==> config.mk <==
export PLATFORM = asap7
export DESIGN_NAME = memory_stage_hs
export DESIGN_NICKNAME = d
export VERILOG_FILES = /design/src/rtl/srv_pkg.sv /design/src/rtl/output_adj.sv /design/src/rtl/memory_stage_hs.sv
export SDC_FILE = /design/constraint.sdc
export NUM_CORES = 1
export LEC_CHECK = 0
export BUFFER_PORTS_ARGS = -buffer_cell BUFx2_ASAP7_75t_R
export CAP_MARGIN = 15
export CELL_PAD_IN_SITES_DETAIL_PLACEMENT = 1
export CELL_PAD_IN_SITES_GLOBAL_PLACEMENT = 2
export CORE_UTILIZATION = 31
export CORNER = BC
export CTS_CLUSTER_SIZE = 12
export DETAILED_ROUTE_END_ITERATION = 12
export PLACE_DENSITY = 0.87
export SYNTH_ARGS = -nofsm -noshare
export SYNTH_HDL_FRONTEND = slang
export SYNTH_SLANG_ARGS = --single-unit
==> constraint.sdc <==
# times in ps, capacitances in fF
create_clock -name clk -period 210 [get_ports clk]
set_input_delay 21 -clock clk [delete_from_list [all_inputs] [get_ports clk]]
set_output_delay 21 -clock clk [all_outputs]
set_load 10 [all_outputs]
==> src/rtl/srv_pkg.sv <==
// Shared types and encodings for the memory pipeline stage.
// FSM states, exception causes and access-size constants.
package srv_pkg;

    typedef enum logic [1:0] {
        IDLE   = 2'd0,
        ACCESS = 2'd1,
        RESP   = 2'd2
    } mem_state_t;

    localparam logic [1:0] EXC_LOAD_MISALIGN  = 2'd0;
    localparam logic [1:0] EXC_STORE_MISALIGN = 2'd1;
    localparam logic [1:0] EXC_LOAD_FAULT     = 2'd2;
    localparam logic [1:0] EXC_STORE_FAULT    = 2'd3;

    localparam logic [2:0] FN3_B  = 3'b000;
    localparam logic [2:0] FN3_H  = 3'b001;
    localparam logic [2:0] FN3_W  = 3'b010;
    localparam logic [2:0] FN3_D  = 3'b011;
    localparam logic [2:0] FN3_BU = 3'b100;
    localparam logic [2:0] FN3_HU = 3'b101;
    localparam logic [2:0] FN3_WU = 3'b110;

    localparam logic [1:0] SZ_B = 2'd0;
    localparam logic [1:0] SZ_H = 2'd1;
    localparam logic [1:0] SZ_W = 2'd2;
    localparam logic [1:0] SZ_D = 2'd3;

    function automatic logic misaligned(
        input logic [1:0] size,
        input logic [2:0] off
    );
        logic bad;
        bad = 1'b0;
        unique case (size)
            SZ_B: bad = 1'b0;
            SZ_H: bad = off[0];
            SZ_W: bad = |off[1:0];
            SZ_D: bad = |off;
        endcase
        return bad;
    endfunction

endpackage

==> src/rtl/output_adj.sv <==
// Store lane steering: replicates the store operand across the bus
// word and builds the byte-enable mask for the addressed lane.
module output_adj
    import srv_pkg::*;
#(
    parameter int XLEN = 32,
    parameter int LSB  = $clog2(XLEN / 8)
) (
    input  logic [1:0]        size,
    input  logic [LSB-1:0]    offset,
    input  logic [XLEN-1:0]   data,
    output logic [XLEN-1:0]   wdata,
    output logic [XLEN/8-1:0] mask
);

    localparam int MW = XLEN / 8;

    logic [MW-1:0] base;

    always_comb begin
        wdata = {(XLEN / 32){data[31:0]}};
        base  = MW'(4'hF);
        unique case (size)
            SZ_B: begin
                wdata = {MW{data[7:0]}};
                base  = MW'(1);
            end
            SZ_H: begin
                wdata = {(XLEN / 16){data[15:0]}};
                base  = MW'(3);
            end
            SZ_W: begin
                wdata = {(XLEN / 32){data[31:0]}};
                base  = MW'(4'hF);
            end
            SZ_D: begin
                // A doubleword only exists on a 64-bit bus.
                if (XLEN == 64) begin
                    wdata = data;
                    base  = '1;
                end
            end
        endcase
        mask = base << offset;
    end

endmodule

==> src/rtl/memory_stage_hs.sv <==
// Memory stage: issues loads/stores on a req/ack bus, extracts load
// data, raises alignment/bus exceptions and stalls the pipeline.
module memory_stage_hs
    import srv_pkg::*;
#(
    parameter int XLEN    = 32,
    parameter int TIMEOUT = 15,
    parameter int LSB     = $clog2(XLEN / 8)
) (
    input  logic                clk,
    input  logic                async_rst_n,
    input  logic                clk_en,
    input  logic                flush,
    input  logic                valid_in,
    input  logic [31:0]         inst_in,
    input  logic                mem_en_in,
    input  logic                mem_we_in,
    input  logic                lock_in,
    input  logic                wb_en_in,
    input  logic                branch_in,
    input  logic [XLEN-1:0]     alu_in,
    input  logic [XLEN-1:0]     rs2_in,
    input  logic [4:0]          exe_rs1_addr,
    input  logic [4:0]          exe_rs2_addr,
    input  logic                exe_uses_rs1,
    input  logic                exe_uses_rs2,
    output logic                stall,
    output logic                pc_jmp,
    output logic [XLEN-3:0]     pc_target,
    output logic                bus_req,
    output logic                bus_we,
    output logic                bus_lock,
    output logic [XLEN-LSB-1:0] bus_addr,
    output logic [XLEN-1:0]     bus_wdata,
    output logic [XLEN/8-1:0]   bus_mask,
    input  logic                bus_ack,
    input  logic                bus_err,
    input  logic [XLEN-1:0]     bus_rdata,
    output logic                wb_valid,
    output logic [4:0]          wb_rd,
    output logic [XLEN-1:0]     wb_data,
    output logic                exc_valid,
    output logic [1:0]          exc_cause
);

    mem_state_t      state;
    logic [7:0]      cnt;
    logic [2:0]      fn3_q;
    logic [LSB-1:0]  off_q;
    logic [4:0]      rd_q;
    logic            store_q;
    logic            wb_en_q;
    logic            drop_q;
    logic            fault_q;
    logic            armed_q;
    logic [XLEN-1:0] rdata_q;

    logic [XLEN-1:0]   adj_wdata;
    logic [XLEN/8-1:0] adj_mask;

    logic [4:0] rd;
    logic       aligned;
    logic       mem_op;
    logic       issue;
    logic       ack_ok;
    logic       resp_hit;
    logic [7:0] cnt_inc;
    logic       timeout;
    logic       fault_now;
    logic       hold;
    logic       load_use;
    logic       drop;
    logic       unused_bits;

    assign unused_bits = ^{inst_in[31:15], inst_in[6:0]};

    assign rd        = inst_in[11:7];
    assign aligned   = !misaligned(inst_in[13:12], 3'(alu_in[LSB-1:0]));
    assign mem_op    = valid_in & mem_en_in & !flush;
    assign issue     = (state == IDLE) & mem_op & aligned & clk_en;
    assign ack_ok    = bus_ack & armed_q;
    assign resp_hit  = ack_ok | bus_err;
    assign cnt_inc   = cnt + 8'd1;
    assign timeout   = clk_en & (cnt_inc == 8'(TIMEOUT));
    assign fault_now = bus_err | (timeout & !ack_ok);
    assign drop      = drop_q | flush;

    assign hold = (state == ACCESS)
                | ((state == RESP) & !clk_en)
                | issue;

    // Only checked in IDLE: once in RESP the load retires and the
    // pipeline must advance so the dependent op sees the writeback.
    assign load_use = (state == IDLE) & mem_op & aligned
                    & !mem_we_in & wb_en_in & (rd != 5'd0)
                    & (((rd == exe_rs1_addr) & exe_uses_rs1)
                     | ((rd == exe_rs2_addr) & exe_uses_rs2));

    assign stall     = hold | load_use;
    assign pc_jmp    = branch_in & valid_in & !flush;
    assign pc_target = alu_in[XLEN-1:2];

    output_adj #(
        .XLEN (XLEN),
        .LSB  (LSB)
    ) u_adj (
        .size   (inst_in[13:12]),
        .offset (alu_in[LSB-1:0]),
        .data   (rs2_in),
        .wdata  (adj_wdata),
        .mask   (adj_mask)
    );

    logic [XLEN-1:0]  shifted;
    logic signed [7:0]  ld_b;
    logic signed [15:0] ld_h;
    logic signed [31:0] ld_w;
    logic [XLEN-1:0]  load_data;

    assign shifted = rdata_q >> {off_q, 3'b000};
    assign ld_b    = shifted[7:0];
    assign ld_h    = shifted[15:0];
    assign ld_w    = shifted[31:0];

    always_comb begin
        load_data = shifted;
        unique case (fn3_q)
            FN3_B:   load_data = XLEN'(ld_b);
            FN3_H:   load_data = XLEN'(ld_h);
            FN3_W:   load_data = XLEN'(ld_w);
            FN3_BU:  load_data = XLEN'(shifted[7:0]);
            FN3_HU:  load_data = XLEN'(shifted[15:0]);
            FN3_WU:  load_data = XLEN'(shifted[31:0]);
            default: load_data = shifted;
        endcase
    end

    always_ff @(posedge clk or negedge async_rst_n) begin
        if (!async_rst_n) begin
            state     <= IDLE;
            cnt       <= 8'd0;
            bus_req   <= 1'b0;
            bus_we    <= 1'b0;
            bus_lock  <= 1'b0;
            bus_addr  <= '0;
            bus_wdata <= '0;
            bus_mask  <= '0;
            wb_valid  <= 1'b0;
            wb_rd     <= 5'd0;
            wb_data   <= '0;
            exc_valid <= 1'b0;
            exc_cause <= 2'd0;
            fn3_q     <= 3'd0;
            off_q     <= '0;
            rd_q      <= 5'd0;
            store_q   <= 1'b0;
            wb_en_q   <= 1'b0;
            drop_q    <= 1'b0;
            fault_q   <= 1'b0;
            armed_q   <= 1'b0;
            rdata_q   <= '0;
        end else begin
            armed_q <= 1'b1;
            unique case (state)
                IDLE: begin
                    if (clk_en) begin
                        exc_valid <= 1'b0;
                        if (issue) begin
                            state     <= ACCESS;
                            cnt       <= 8'd0;
                            bus_req   <= 1'b1;
                            bus_we    <= mem_we_in;
                            bus_lock  <= lock_in;
                            bus_addr  <= alu_in[XLEN-1:LSB];
                            bus_wdata <= adj_wdata;
                            bus_mask  <= adj_mask;
                            fn3_q     <= inst_in[14:12];
                            off_q     <= alu_in[LSB-1:0];
                            rd_q      <= rd;
                            store_q   <= mem_we_in;
                            wb_en_q   <= wb_en_in;
                            drop_q    <= 1'b0;
                        end else begin
                            wb_valid <= valid_in & !mem_en_in
                                      & wb_en_in & !flush;
                            wb_rd    <= rd;
                            wb_data  <= alu_in;
                            if (mem_op & !aligned) begin
                                exc_valid <= 1'b1;
                                exc_cause <= mem_we_in
                                           ? EXC_STORE_MISALIGN
                                           : EXC_LOAD_MISALIGN;
                            end
                        end
                    end
                end
                ACCESS: begin
                    if (flush) drop_q <= 1'b1;
                    // Responses are taken even with clk_en low so the
                    // bus handshake never gets lost.
                    if (resp_hit | timeout) begin
                        state   <= RESP;
                        bus_req <= 1'b0;
                        fault_q <= fault_now;
                        rdata_q <= bus_rdata;
                    end else if (clk_en) begin
                        cnt <= cnt_inc;
                    end
                end
                RESP: begin
                    if (clk_en) begin
                        state     <= IDLE;
                        cnt       <= 8'd0;
                        wb_valid  <= !drop & !fault_q & !store_q & wb_en_q;
                        wb_rd     <= rd_q;
                        wb_data   <= load_data;
                        exc_valid <= !drop & fault_q;
                        exc_cause <= store_q ? EXC_STORE_FAULT
                                             : EXC_LOAD_FAULT;
                    end
                end
                default: state <= IDLE;
            endcase
        end
    end

endmodule

==> results of run 1 <==
sequential cells by signal, indices dropped and copies added, names as in the netlist, 2 cells and up:
| signal | cells |
|---|---|
| bus_wdata | 32 |
| off_q | 2 |
| fn3_q | 3 |
| rd_q | 5 |
| rdata_q | 32 |
| wb_data | 32 |
| exc_cause | 2 |
| bus_addr | 30 |
| state | 2 |
| bus_mask | 4 |
| wb_rd | 5 |
| cnt | 8 |
synthesized netlist by cell type (10+ instances only):
cell           n  area [sq um]
AOI21x1       33          3.85
INVx1        177          7.74
BUFx2         96          7.00
OA31x2        12          2.62
DFFASRHQNx1  166          62.9
OAI21x1       10          1.17
AO21x1        96          8.40
AND3x1        22          1.92
AO21x2        22          2.25
AND2x2        58          5.07
AO22x1        17          2.23
NAND2x1       75          6.56
OR4x1         21          2.14
OR3x1         24          2.10
OA211x2       99          11.5
OA21x2        50          5.10
NOR2x1        19          1.66
final cells by class:
cell class	count	share of cell area
Timing Repair Buffer	613	0.244
Clock buffer	28	0.0276
Sequential cell	166	0.316
Tap cell	156	0.0228
Clock inverter	3	0.00132
Inverter	177	0.0392
Tie cell	167	0.0367
Multi-Input combinational cell	594	0.313
metal layers:
| metal | global-route usage | vias up | routed length [microns] |
|---|---|---|---|
| M4 | 0.0218 | 204 | 328 |
| M7 | 0 | - | 0 |
| M5 | 0.0313 | 0 | 195 |
| M2 | 0.220 | 7075 | 1680 |
| M1 | - | 4689 | - |
| M6 | 0 | 0 | 0 |
| M3 | 0.208 | 733 | 2360 |
cells in the final DEF, fill, tap and decap left out, types with 7 or more instances in the layout:
master       count
BUFx2          508
BUFx10          17
OA31x2          12
AOI21x1         33
OA211x2         99
AND2x2          56
AND3x1          21
OA21x2          51
BUFx12           7
AO21x1          95
OR4x1           21
BUFx6f          31
NOR2x1          19
OR3x1           24
TIEHIx1        167
DFFASRHQNx1    166
AO22x2          13
NAND2x1         72
BUFx3           72
AO21x2          23
INVx1          175
OAI21x1         10
what timing repair did:
item	4_1_cts	5_1_grt
resized for setup	15	38
pin swaps	5	33
setup buffers	9	15
hold buffers	225	12
gates cloned	0	10
endpoints found under the setup margin	34	84
hold endpoints to repair	171	12
where the power goes:
group / internal, uW / switching, uW / total, uW / leakage, uW
combinational: 926 / 1480 / 2410 / 0.0849
clock: 736 / 461 / 1200 / 0.00539
sequential: 1460 / 196 / 1650 / 0.0191
total: 3120 / 2140 / 5260 / 0.109
logic make-up (layout without fill, tap and decap cells):
group | Yosys count | after routing | share of synthesized area
AOI/OAI and AO/OA | 349 | 350 | 0.275
other | 1 | 167 | 0.000311
xor gates and xnor gates | 5 | 5 | 0.00571
buffers and inverters | 287 | 821 | 0.116
DFF | 166 | 166 | 0.448
and+or+nand+nor | 239 | 239 | 0.156
through the flow:
stage | setup slack [ps] | instances | TNS (ps) | total power, uW
2_1_floorplan | -8.51 | 1213 | -276 | 3360
3_3_place_gp | 0.446 | 1602 | 0 | 3870
3_5_place_dp | -0.672 | 1602 | -3.45 | 3890
4_1_cts | -31.5 | 1867 | -31.5 | 5190
5_1_grt | -40.4 | 1904 | -544 | 5400
6_report | -33.0 | 1904 | -196 | 5260
critical path, delay by kind of cell, from the launching register on:
kind,cells,cell delay [ps]
and+or+nand+nor,3,56
buffers and inverters,2,28
DFF,1,52
AOI/OAI and AO/OA,1,18
worst max-delay path by stage:
stage | startpoint | end | slack (ps) | cells after the start
final | state[0] | stall | -33 | 6
after global routing | state[0] | stall | -40 | 6
after CTS | state[0] | stall | -32 | 6
after detailed placement | cnt[2] | rdata_q[0] | -0.7 | 6
after global placement | cnt[2] | rdata_q[29] | 0.4 | 6
after floorplan | cnt[2] | rdata_q[15] | -9 | 8
==> metrics, run 1 <==
TritonCTS Sinks 166; via count 12.7k; CP arrival 222 ps; final setup margin -33.0 ps; Avg Cell Area, Syn 0.134 sq um; GP Congestion 0.557; aggregate global routing overflow 0; mapped cell area 141 sq um; Antenna Nets Post-Route 0; Worst Skew 4.74 ps; failing checks setup timing; PwrDens 26400 nW/um^2; TritonCTS clock tree built; Worst-Margin Slew 90.7 ps; RSZ-0062 raised after global routing yes; hold slack 4.03 ps; die area 542 sq um; worst-skew pair later-pin latency 65 ps; Setup CP Type register to output port; Crit Path Max Fanout 3; FF-to-FF End wb_data[5]; crit-path cells NAND2x1 > INVx2 > AND3x4 > OR2x2 > AO21x1 > BUFx6f; Tot GR Track Use 0.0987; H-tree depth 4; # DRC 0; Yosys warnings 1; final core occ 0.446; synthesis-stage register bit count 166; IO Pins 294; multi-input logic area 62.3 sq um; largest net degree at the start of global routing 37; Pre-antenna DRT Iters 4; clk buf depth 2; Setup crit end kind output port; # diodes 0; fin crit share 1.16; Critical Path Source Type register; slowest library cell on the worst path DFFASRHQNx1; Max-Cap Viols 0; worst reg2reg setup slack -6 ps; outcome complete, but fails checks; hold crit path type input pin to async pin; layout overhead on the synthesized area 41.8%; final setup violation count 61; std cell rows 78; Post-Route WL 4.56 mm; post-synth cell types 34; DP HPWL 3.20 mm; cell leakage power 0.109 uW; WP data required 189 ps; sequential share of the synthesized area 0.448; post-DR vias/cell 6.67; ratio of cells with drive above 1 in the final layout 0.528; vias in the first global route 12.0k; Slew headroom 0.717; Max Slew Vio Count 0; cts bufs inserted 17; Placed Instance Area 171 sq um; Port-buffer cells 269; Top FF cell, synth DFFASRHQNx1; Reg area 62.9 sq um; first-pass GRT wire length 6.65 mm; Syn Inst Count 1047; R2R depth 8; Max Freq 4120 MHz; nets 1888; peak supply drop 10.8 mV; Initial DRC Count 267; worst stage delay on the critical path 52 ps; core region area 447 sq um; r2r startpoint state[0]; Die W 23.3 microns; CTS clock-pin slew for the worst setup and hold paths 17 ps; detailed-route wire length per cell 2.40 microns; Final Hold Fails 0; FFs w/ async S/R, synth 1.00; die height 23.3 microns; Starting Density 0.314; CTS Root Cell BUFx4; # fillers 2995; post-route design area 199 sq um; fin crit period 243 ps
No activity file was read; power rests on OpenSTA's default activity.
==> run 2: changes to the inputs <==
--- a/config.mk
+++ b/config.mk
@@ -13,7 +13,8 @@
 export CORNER = BC
 export CTS_CLUSTER_SIZE = 12
 export DETAILED_ROUTE_END_ITERATION = 12
-export PLACE_DENSITY = 0.87
+export PLACE_DENSITY = 0.89
+export SETUP_SLACK_MARGIN = 2.0
 export SYNTH_ARGS = -nofsm -noshare
 export SYNTH_HDL_FRONTEND = slang
 export SYNTH_SLANG_ARGS = --single-unit
==> metrics, run 2 (synthesis gave the netlist of run 1 again) <==
net switching fraction of the power 0.422 (was 0.407); hold crit path type input pin to async pin (unchanged); Tot GR Track Use 0.0983 (was 0.0987); H-tree depth 4 (unchanged); fin crit period 240 ps (was 243 ps); Int Pwr 2930 uW (was 3120 uW); fin crit share 1.14 (was 1.16); Worst-Margin Slew 102 ps (was 90.7 ps); final setup violation count 58 (was 61); nets 1875 (was 1888); Die W 23.3 microns (unchanged); cts bufs inserted 17 (unchanged); sw power 2140 uW (about the same); biggest regs bus_wdata x32, rdata_q x32, wb_data x32 (unchanged); # diodes 0 (unchanged); via count 12.7k (about the same); crit path from state[1] (was state[0]); core region area 447 sq um (unchanged); Max Slew Vio Count 0 (unchanged); ratio of cells with drive above 1 in the final layout 0.520 (was 0.528); Setup CP Type register to output port (unchanged); layout overhead on the synthesized area 41.0% (was 41.8%); detailed-route wire length per cell 2.38 microns (was 2.40 microns); Post-Route WL 4.51 mm (was 4.56 mm); Clk network pwr share 0.211 (was 0.228); Setup crit end kind output port (unchanged); Crit Path Max Fanout 2 (was 3); Sum Neg Setup Slack -239 ps (was -196 ps); Critical Path Source Type register (unchanged); RSZ-0062 raised after global routing yes (unchanged); largest net degree at the start of global routing 37 (unchanged); aggregate global routing overflow 0 (unchanged); die area 542 sq um (unchanged); PwrDens 25600 nW/um^2 (was 26400 nW/um^2); Max-Cap Viols 0 (unchanged); std cell rows 78 (unchanged); CP arrival 219 ps (was 222 ps); CTS clock-pin slew for the worst setup and hold paths 13 ps (was 17 ps); Initial DRC Count 275 (was 267); cell leakage power 0.109 uW (about the same); clk buf depth 2 (unchanged); GP Congestion 0.559 (was 0.557); Reg power frac 0.324 (was 0.314); multi-input logic area 62.4 sq um (was 62.3 sq um); outcome complete, but fails checks (unchanged); Max Freq 4170 MHz (was 4120 MHz); # fillers 3010 (was 2995); TritonCTS clock tree built (unchanged); CTS Root Cell BUFx4 (unchanged); peak supply drop 10.8 mV (about the same); most frequent cells in the layout BUFx2, INVx1, TIEHIx1, DFFASRHQNx1, OA211x2 (unchanged); Combinational Power Share 0.465 (was 0.458); first-pass GRT wire length 6.63 mm (was 6.65 mm); DP HPWL 3.16 mm (was 3.20 mm); failing checks setup timing (unchanged); # DRC 0 (unchanged); Starting Density 0.314 (unchanged); Worst Skew 3.99 ps (was 4.74 ps); vias in the first global route 12.0k (about the same); Setup WS pre-CTS 2.38 ps (was -0.672 ps); TritonCTS Sinks 166 (unchanged); commonest non-fill, non-tap cell in the layout BUFx2 (unchanged); Port-buffer cells 269 (unchanged); IO Pins 294 (unchanged); Slew headroom 0.680 (was 0.717); Reg area 62.9 sq um (unchanged); post-DR vias/cell 6.71 (was 6.67); Pre-antenna DRT Iters 4 (unchanged); Antenna Nets Post-Route 0 (unchanged); r2r startpoint cnt[0] (was state[0]); die height 23.3 microns (unchanged); Final Hold Fails 0 (unchanged); worst-skew pair later-pin latency 65 ps (about the same); final setup margin -29.6 ps (was -33.0 ps); WP data required 189 ps (about the same)
[run 2: area by class of cell]
type,count,share of cell area
timing repair buffer,600,0.242
clock inverter,10,0.00412
tap,156,0.0230
sequential,166,0.318
inverter,177,0.0396
tie,167,0.0369
clock buffer,22,0.0215
multi-input combinational,594,0.315
[run 2: critical path, stage by stage (launching register included)]
cell	delay, ps
DFFASRHQNx1	46
BUFx3	20
NAND2x2	8
INVx2	7
BUFx3	14
AND5x1	26
AO21x2	16
BUFx6f	16
[run 2: power groups by stage]
| stage | Combinational (uW) | Clock (uW) | Sequential, uW |
|---|---|---|---|
| 3_5_place_dp | 2210 | 0 | 1670 |
| 6_report | 2360 | 1070 | 1640 |
| 4_1_cts | 2330 | 1080 | 1640 |
| 5_1_grt | 2440 | 1120 | 1660 |
| 3_3_place_gp | 2190 | 0 | 1660 |
| 2_1_floorplan | 1710 | 0 | 1650 |
[run 2: repair_timing]
| action | 4_1_cts | 5_1_grt |
|---|---|---|
| hold endpoints to repair | 174 | 7 |
| gates resized for setup | 17 | 41 |
| pin swaps | 5 | 13 |
| gates cloned | 3 | 8 |
| setup buffers | 15 | 16 |
| setup endpoints to repair | 41 | 113 |
| hold buffers | 217 | 7 |
[run 2: through the flow]
step | std cells | area, sq um | hold slack (ps) | util | power (uW)
after global routing | 1892 | 198 | -0.0327 | 0.443 | 5220
final | 1892 | 198 | 3.53 | 0.443 | 5070
after global placement | 1595 | 171 | 35.8 | 0.382 | 3850
after detailed placement | 1595 | 171 | 34.9 | 0.382 | 3870
after CTS | 1862 | 194 | 0.132 | 0.434 | 5060
after floorplan | 1213 | 148 | 4.10 | - | 3360
[run 2: final timing paths]
check	to	slack (ps)	cells past startpoint
worst max-delay path	stall	-30	7
worst min-delay path	rdata_q[11]	4	4
worst max register to register	state[1]	-9	8
worst min register to register	bus_wdata[15]	40	1
max in group asynchronous	bus_addr[28]	157	4
min in group clk	rdata_q[21]	5	4
[run 2: layer usage]
metal | vias to the layer above | wire, microns | GRT usage
M4 | 212 | 357 | 0.0224
M1 | 4664 | - | -
M5 | 0 | 243 | 0.0355
M7 | - | 0 | 0
M6 | 0 | 0 | 0
M2 | 7093 | 1670 | 0.217
M3 | 728 | 2240 | 0.205
==> run 3: changes to the inputs <==
--- a/config.mk
+++ b/config.mk
@@ -15,6 +15,7 @@
 export DETAILED_ROUTE_END_ITERATION = 12
 export PLACE_DENSITY = 0.89
 export SETUP_SLACK_MARGIN = 2.0
+export SKIP_CTS_REPAIR_TIMING = 1
 export SYNTH_ARGS = -nofsm -noshare
 export SYNTH_HDL_FRONTEND = slang
 export SYNTH_SLANG_ARGS = --single-unit
==> metrics, run 3 (synthesis gave the netlist of run 1 again) <==
M3 wire length 2.24 mm (unchanged); r2r startpoint cnt[3] (was cnt[0]); Max Slew Vio Count 0 (unchanged); first-pass GRT wire length 5.99 mm (was 6.63 mm); Clk network pwr share 0.211 (about the same); Antenna Nets Post-Route 0 (unchanged); wl on M2 1.66 mm (was 1.67 mm); fin crit period 248 ps (was 240 ps); Reg power frac 0.324 (about the same); DR top layer M5 (unchanged); Starting Density 0.314 (unchanged); Int Pwr 2940 uW (was 2930 uW); post-DR vias/cell 6.67 (was 6.71); via count 12.6k (was 12.7k); worst reg2reg setup slack -11 ps (was -9 ps); Tot GR Track Use 0.0892 (was 0.0983); TritonCTS clock tree built (unchanged); CTS Root Cell BUFx4 (unchanged); layout overhead on the synthesized area 40.0% (was 41.0%); R2R depth 7 (was 8); die height 23.3 microns (unchanged); FF-to-FF End rdata_q[19] (was state[1]); hold crit path type input pin to async pin (unchanged); Sum Neg Setup Slack -210 ps (was -239 ps); WP data required 189 ps (about the same); Worst Skew 3.77 ps (was 3.99 ps); final setup margin -38.1 ps (was -29.6 ps); cts bufs inserted 17 (unchanged); Pre-antenna DRT Iters 4 (unchanged); most frequent cells in the layout BUFx2, INVx1, TIEHIx1, DFFASRHQNx1, OA211x2 (unchanged); DP HPWL 3.16 mm (unchanged); sw power 2140 uW (about the same); TritonCTS Sinks 166 (unchanged); Setup CP Type register to output port (unchanged); core region area 447 sq um (unchanged); Worst-Margin Slew 103 ps (was 102 ps); outcome complete, but fails checks (unchanged); # diodes 0 (unchanged); Setup WS pre-CTS 2.38 ps (unchanged); final setup violation count 26 (was 58); Initial DRC Count 257 (was 275); Max Freq 4030 MHz (was 4170 MHz); DR WL M4 345 microns (was 357 microns); IO Pins 294 (unchanged); H-tree depth 4 (unchanged); vias in the first global route 10.7k (was 12.0k); Die W 23.3 microns (unchanged); Setup crit end kind output port (unchanged); detailed-route wire length per cell 2.36 microns (was 2.38 microns); Slew headroom 0.679 (was 0.680); Combinational Power Share 0.466 (was 0.465); Max-Cap Viols 0 (unchanged); Post-Route WL 4.48 mm (was 4.51 mm); peak supply drop 10.8 mV (about the same); clk buf depth 2 (unchanged); Crit Path Max Fanout 6 (was 2); # DRC 0 (unchanged); CP arrival 227 ps (was 219 ps); aggregate global routing overflow 0 (unchanged); cell leakage power 0.107 uW (was 0.109 uW); commonest non-fill, non-tap cell in the layout BUFx2 (unchanged); PwrDens 25800 nW/um^2 (was 25600 nW/um^2); Final Hold Fails 0 (unchanged); fin crit share 1.18 (was 1.14); net switching fraction of the power 0.422 (about the same); RSZ-0062 raised after global routing yes (unchanged); std cell rows 78 (unchanged); Port-buffer cells 269 (unchanged); GP Congestion 0.559 (unchanged); CTS clock-pin slew for the worst setup and hold paths 13 ps (about the same); largest net degree at the start of global routing 38 (was 37); failing checks setup timing (unchanged); die area 542 sq um (unchanged); worst-skew pair later-pin latency 65 ps (about the same); nets 1878 (was 1875); Critical Path Source Type register (unchanged); biggest regs bus_wdata x32, rdata_q x32, wb_data x32 (unchanged); ratio of cells with drive above 1 in the final layout 0.518 (was 0.520)
run 3: per-layer routing:
| metal | GRT usage | vias to the layer above |
|---|---|---|
| M7 | 0 | - |
| M6 | 0 | 0 |
| M5 | 0.0361 | 0 |
| M4 | 0.0250 | 214 |
| M3 | 0.177 | 705 |
| M2 | 0.200 | 7046 |
| M1 | - | 4670 |
run 3: layout make-up:
cell class              count  area (sq um)
clock buffers              22          4.26
inverters                 177          7.80
multi-input cells         594          61.7
clock inverters            10         0.816
flip-flops and latches    166          62.9
tie cells                 167          7.30
well taps                 156          4.55
repair buffers            603          47.4
fillers                  3031           250
run 3: power groups by stage:
stage / registers (uW) / clock network [uW] / logic [uW]
after floorplan: 1650 / 0 / 1710
after detailed placement: 1670 / 0 / 2210
after CTS: 1640 / 1080 / 2210
after global routing: 1660 / 1120 / 2440
after global placement: 1660 / 0 / 2190
final: 1650 / 1070 / 2370
run 3: stage by stage:
stage	hold slack, ps	cells	instance area (sq um)	utilization	total power, uW
after floorplan	4.10	1213	148	-	3360
after global placement	35.8	1595	171	0.382	3850
after detailed placement	34.9	1595	171	0.382	3870
after CTS	-37.2	1627	176	0.394	4940
after global routing	-0.0731	1895	197	0.440	5230
final	3.33	1895	197	0.440	5080
run 3: worst max-delay path: stages, from the launching register on:
cell and delay [ps]:
DFFASRHQNx1 45, BUFx3 19, BUFx6f 14, AND2x4 15, AO21x1 16, OR2x2 16, AO21x2 18, BUFx6f 15
run 3: worst max-delay path by stage:
stage | cells after the start | startpoint | end | slack (ps)
after floorplan | 7 | cnt[0] | rdata_q[15] | -8
after global placement | 7 | cnt[2] | rdata_q[9] | 5
after detailed placement | 5 | cnt[3] | cnt[3] | 2
after CTS | 6 | state[1] | stall | -67
after global routing | 7 | state[1] | stall | -47
final | 7 | state[1] | stall | -38
